===== src/rtl/addsub_issue_ctrl.sv =====
// addsub_issue_ctrl: request FIFO, issue control and result slot
// wrapped around the combinational farc_addsub core, plus overflow stats.
module addsub_issue_ctrl #(
    parameter int ADDER_WIDTH = 32,
    parameter int FIFO_DEPTH  = 4,
    parameter int CNT_WIDTH   = 16
) (
    input  logic                   clk,
    input  logic                   rst_n,
    input  logic                   req_valid_in,
    output logic                   req_ready_out,
    input  logic [ADDER_WIDTH-1:0] req_a_in,
    input  logic [ADDER_WIDTH-1:0] req_b_in,
    input  logic                   req_sm2c_in,
    input  logic                   req_sub_in,
    output logic [ADDER_WIDTH-1:0] core_a_out,
    output logic [ADDER_WIDTH-1:0] core_b_out,
    output logic                   core_sm2c_out,
    output logic                   core_sub_out,
    input  logic [ADDER_WIDTH-1:0] core_sum_in,
    input  logic                   core_carry_in,
    input  logic                   core_ovf_in,
    output logic                   res_valid_out,
    input  logic                   res_ready_in,
    output logic [ADDER_WIDTH-1:0] res_sum_out,
    output logic                   res_carry_out,
    output logic                   res_ovf_out,
    output logic [7:0]             res_tag_out,
    output logic                   ovf_sticky_out,
    output logic [CNT_WIDTH-1:0]   ovf_count_out,
    input  logic                   clr_stat_in
);

    localparam int PW = (FIFO_DEPTH > 1) ? $clog2(FIFO_DEPTH) : 1;
    localparam logic [PW:0] FULL_CNT = (PW + 1)'(FIFO_DEPTH);

    typedef struct packed {
        logic [ADDER_WIDTH-1:0] a;
        logic [ADDER_WIDTH-1:0] b;
        logic                   sm2c;
        logic                   sub;
    } entry_t;

    entry_t        mem [FIFO_DEPTH];
    entry_t        head;
    logic [PW-1:0] wr_ptr;
    logic [PW-1:0] rd_ptr;
    logic [PW:0]   count;
    logic [7:0]    tag;
    logic          full;
    logic          empty;
    logic          push;
    logic          issue;

    assign full  = (count == FULL_CNT);
    assign empty = (count == '0);

    // Ready is forced low while reset is held so nothing is accepted then.
    assign req_ready_out = rst_n & ~full;
    assign push          = req_valid_in & req_ready_out;
    assign issue         = ~empty & (~res_valid_out | res_ready_in);

    assign head          = mem[rd_ptr];
    assign core_a_out    = empty ? '0 : head.a;
    assign core_b_out    = empty ? '0 : head.b;
    assign core_sm2c_out = empty ? 1'b0 : head.sm2c;
    assign core_sub_out  = empty ? 1'b0 : head.sub;

    // FIFO storage; contents are only visible through the head when non-empty.
    always_ff @(posedge clk) begin
        if (push) begin
            mem[wr_ptr] <= '{a: req_a_in, b: req_b_in,
                             sm2c: req_sm2c_in, sub: req_sub_in};
        end
    end

    // FIFO pointers and occupancy.
    always_ff @(posedge clk or negedge rst_n) begin
        if (!rst_n) begin
            wr_ptr <= '0;
            rd_ptr <= '0;
            count  <= '0;
        end else begin
            if (push) begin
                wr_ptr <= wr_ptr + 1'b1;
            end
            if (issue) begin
                rd_ptr <= rd_ptr + 1'b1;
            end
            unique case ({push, issue})
                2'b10:   count <= count + 1'b1;
                2'b01:   count <= count - 1'b1;
                default: count <= count;
            endcase
        end
    end

    // Result slot: capture the core output on issue, drop valid on consume.
    always_ff @(posedge clk or negedge rst_n) begin
        if (!rst_n) begin
            res_valid_out <= 1'b0;
            res_sum_out   <= '0;
            res_carry_out <= 1'b0;
            res_ovf_out   <= 1'b0;
            res_tag_out   <= '0;
            tag           <= '0;
        end else if (issue) begin
            res_valid_out <= 1'b1;
            res_sum_out   <= core_sum_in;
            res_carry_out <= core_carry_in;
            res_ovf_out   <= core_ovf_in;
            res_tag_out   <= tag;
            tag           <= tag + 8'd1;
        end else if (res_valid_out && res_ready_in) begin
            res_valid_out <= 1'b0;
        end
    end

    // Overflow statistics; a new overflow takes priority over a clear.
    always_ff @(posedge clk or negedge rst_n) begin
        if (!rst_n) begin
            ovf_sticky_out <= 1'b0;
            ovf_count_out  <= '0;
        end else if (issue && core_ovf_in) begin
            ovf_sticky_out <= 1'b1;
            if (clr_stat_in) begin
                ovf_count_out <= CNT_WIDTH'(1);
            end else if (ovf_count_out != '1) begin
                ovf_count_out <= ovf_count_out + 1'b1;
            end
        end else if (clr_stat_in) begin
            ovf_sticky_out <= 1'b0;
            ovf_count_out  <= '0;
        end
    end

endmodule


===== config.mk =====
export PLATFORM = ihp-sg13g2
export DESIGN_NAME = addsub_issue_ctrl
export DESIGN_NICKNAME = d
export VERILOG_FILES = /design/src/rtl/addsub_issue_ctrl.sv
export SDC_FILE = /design/constraint.sdc
export NUM_CORES = 1
export LEC_CHECK = 0
export ABC_AREA = 1
export BUFFER_PORTS_ARGS = -buffer_cell sg13g2_buf_2
export CORE_ASPECT_RATIO = 0.6
export CORE_MARGIN = 20
export CORE_UTILIZATION = 55
export CTS_CLUSTER_SIZE = 8
export DETAILED_ROUTE_END_ITERATION = 10
export GPL_TIMING_DRIVEN = 1
export MAX_ROUTING_LAYER = Metal4
export PLACE_DENSITY = 0.79
export RECOVER_POWER = 100
export SLEW_MARGIN = 0
export SYNTH_ARGS = -nofsm -noshare
export SYNTH_HDL_FRONTEND = slang
export SYNTH_SLANG_ARGS = --single-unit

===== constraint.sdc =====
create_clock -name clk -period 2.53 [get_ports clk]
set_clock_uncertainty 0.05 [all_clocks]
set_input_delay 0 -clock clk [delete_from_list [all_inputs] [get_ports clk]]
set_output_delay 0 -clock clk [all_outputs]
set_load 0.05 [all_outputs]

==> reports/metrics.yaml <==
status: "finished, final reports clean"
hold_viol: 0
finalCriticalPeriod_ns: 2.14
ant_nets: 0
clock_power_share: 0.206
relSlewSlack: 0.776
synth.distinct_cells: 23
power.density_mw_per_mm2: 653
route.vias.total: 13500
worst_setup_path_start_kind: "flop"
cts_buffers: 52
drv_fanout: 0
firstDrtPassIters: 5
die_area_mm2: 0.0717
synth.top_cell.area_share: 0.587
tns_ns: 0
wire_per_inst_um: 24.6
cap_violations: 0
internal_power_w: 0.0163
max_freq_ghz: 0.468
ir_drop_mv: 21.5
fin_util: 0.741
io_pins: 232
synth_cells: 1725
slew_viol_final: 0
synth_top_area_cell: "dfrbpq_1"
synthFlopType: "dfrbpq_1"
period_share: 0.845
worstSkewPairLatency_ns: 0.27
cts_root_buffer: "buf_16"
combPwrFrac: 0.322
place.gp.congestion: 0.655
drc_errors: 0
rsz0062_at_grt: "false"
postCtsSetupRepairBufs: 0
die-width_um: 333
power_switching_share: 0.324
nets: 2556
whs_ns: 0.0588
critical_path.max_fanout: 8
finalSetupViolations: 0
syn_to_final_growth_pct: 30.3
grt.total_usage: 0.150
tightest_slew_ns: 0.561
cp.required_ns: 2.63
initial_core_util: 0.569
antenna_found_initial: 0
wl_um: 60300
layout_common_cells: "339 x dfrbpq_1, 338 x o21ai_1, 317 x buf_1, 306 x nand2_1, 264 x tiehi"
gr-total-overflow: 0
rows: 45
hp-class: "primary input to flop"
htree_num_levels: 3
viasPerCell: 5.51
arrival_ns: 2.24
final_common_cell: "dfrbpq_1"
ys_top_cells_by_area: "dfrbpq_1 59%, o21ai_1 11%, nand2_1 7.6%"
dp_hpwl_um: 44500
ys_warn_count: 1
crit_type: "flop to flop"
die_h_um: 216
drtIter0Drc: 562
clock-sinks: 339
diodes: 0
portBuffers: 231
power_switching_w: 0.00780
power.leakage_nw: 1070
power_frac_seq: 0.472
cp-end-kind: "flop"
grt_pass1_vias: 14100
synth_seq_area_share: 0.587
synth.avg_cell_area_um2: 16.4
drive_above_1_share: 0.0733
clkSlewWorstSetupHoldPaths_ns: 0.02
grt_pass1_wl_um: 94000
synthesis.area_mm2: 0.0283
ys_seq_elements: 339
nWellTaps: 0
grt_max_degree: 9
clockBufferDepth: 3
cts_tree: "built"
core_mm2: 0.0497
final timing paths:
path | startpoint | end | slack [ns] | cells after the start
min reg2reg | rd_ptr[1]$_DFFE_PN0P_ | rd_ptr[1]$_DFFE_PN0P_ | 0.23 | 1
max in group asynchronous | rst_n | res_sum_out[31]$_DFFE_PN0P_ | 1.42 | 5
max | ovf_count_out[0]$_DFFE_PN0P_ | ovf_count_out[11]$_DFFE_PN0P_ | 0.39 | 11
max reg2reg | ovf_count_out[0]$_DFFE_PN0P_ | ovf_count_out[11]$_DFFE_PN0P_ | 0.39 | 11
min in group asynchronous | rst_n | res_sum_out[21]$_DFFE_PN0P_ | 0.16 | 2
min | rst_n | wr_ptr[0]$_DFFE_PN0P_ | 0.06 | 5
stage by stage:
stage / cell area [µm²] / power (W) / setup WS, ns / std cells
after floorplan: 30200 / 0.0167 / 0.830 / 1988
after global placement: 32900 / 0.0190 / 0.668 / 2293
after detailed placement: 32900 / 0.0193 / 0.504 / 2293
after CTS: 37200 / 0.0244 / 0.475 / 2455
after global routing: 36900 / 0.0252 / 0.234 / 2455
final: 36900 / 0.0241 / 0.393 / 2455
repair_timing:
action,4_1_cts,5_1_grt
resized for setup,0,0
endpoints found under the hold margin,308,0
hold buffers,104,0
endpoints found under the setup margin,0,0
worst max-delay path: stages (launching register included):
cell and delay [ns]:
dfrbpq_1 0.21, nand2_2 0.10, nor3_2 0.12, nand4_1 0.28, nor3_2 0.14, nand4_1 0.22
nor3_1 0.25, nand3_1 0.16, nand2_2 0.13, buf_1 0.20, nand2_1 0.11, nand2_2 0.04
power groups by stage:
stage	registers, W	logic, W	clock network, W
finish	0.0114	0.00775	0.00496
global route	0.0115	0.00847	0.00517
CTS	0.0113	0.00807	0.00496
detailed placement	0.0114	0.00790	0
global placement	0.0113	0.00771	0
floorplan	0.0116	0.00513	0
cell type report:
type	count	area, µm²
tie	264	1920
sequential	339	16600
multi-input combinational	1097	9800
timing repair buffer	528	4980
fill	2205	12900
clock buffer	58	2630
inverter	169	920
Yosys cell counts (3+ instances only):
cell / n
mux2_1: 35
nor2_1: 15
o21ai_1: 338
a21oi_1: 141
nor3_2: 3
nand2b_1: 140
buf_1: 118
nand3_1: 82
dfrbpq_1: 339
nand2_1: 298
nand2_2: 22
xnor2_1: 10
inv_1: 169
kinds of logic after synthesis:
family / share of synthesized area
mux: 0.0225
flops: 0.587
compound gates: 0.155
buf+inv: 0.0644
simple gates: 0.165
other cells: 0.000257
xor+xnor: 0.00565
state kept, by name, indices dropped and copies added (netlist names):
signal,count
wr_ptr,2
res_sum_out,32
count,3
tag,8
mem,264
rd_ptr,2
ovf_sticky_out,1
res_ovf_out,1
res_carry_out,1
res_tag_out,8
res_valid_out,1
ovf_count_out,16
metal layers:
metal	wire length, µm	track usage	part of all wire	vias to the layer above
Metal4	1590	0.00104	0.026	0
Metal5	0	-	0	-
Metal3	26300	0.173	0.44	281
Metal2	32400	0.269	0.54	6177
Metal1	-	-	-	7077
Note: power is estimated with default switching activity, not from simulation.
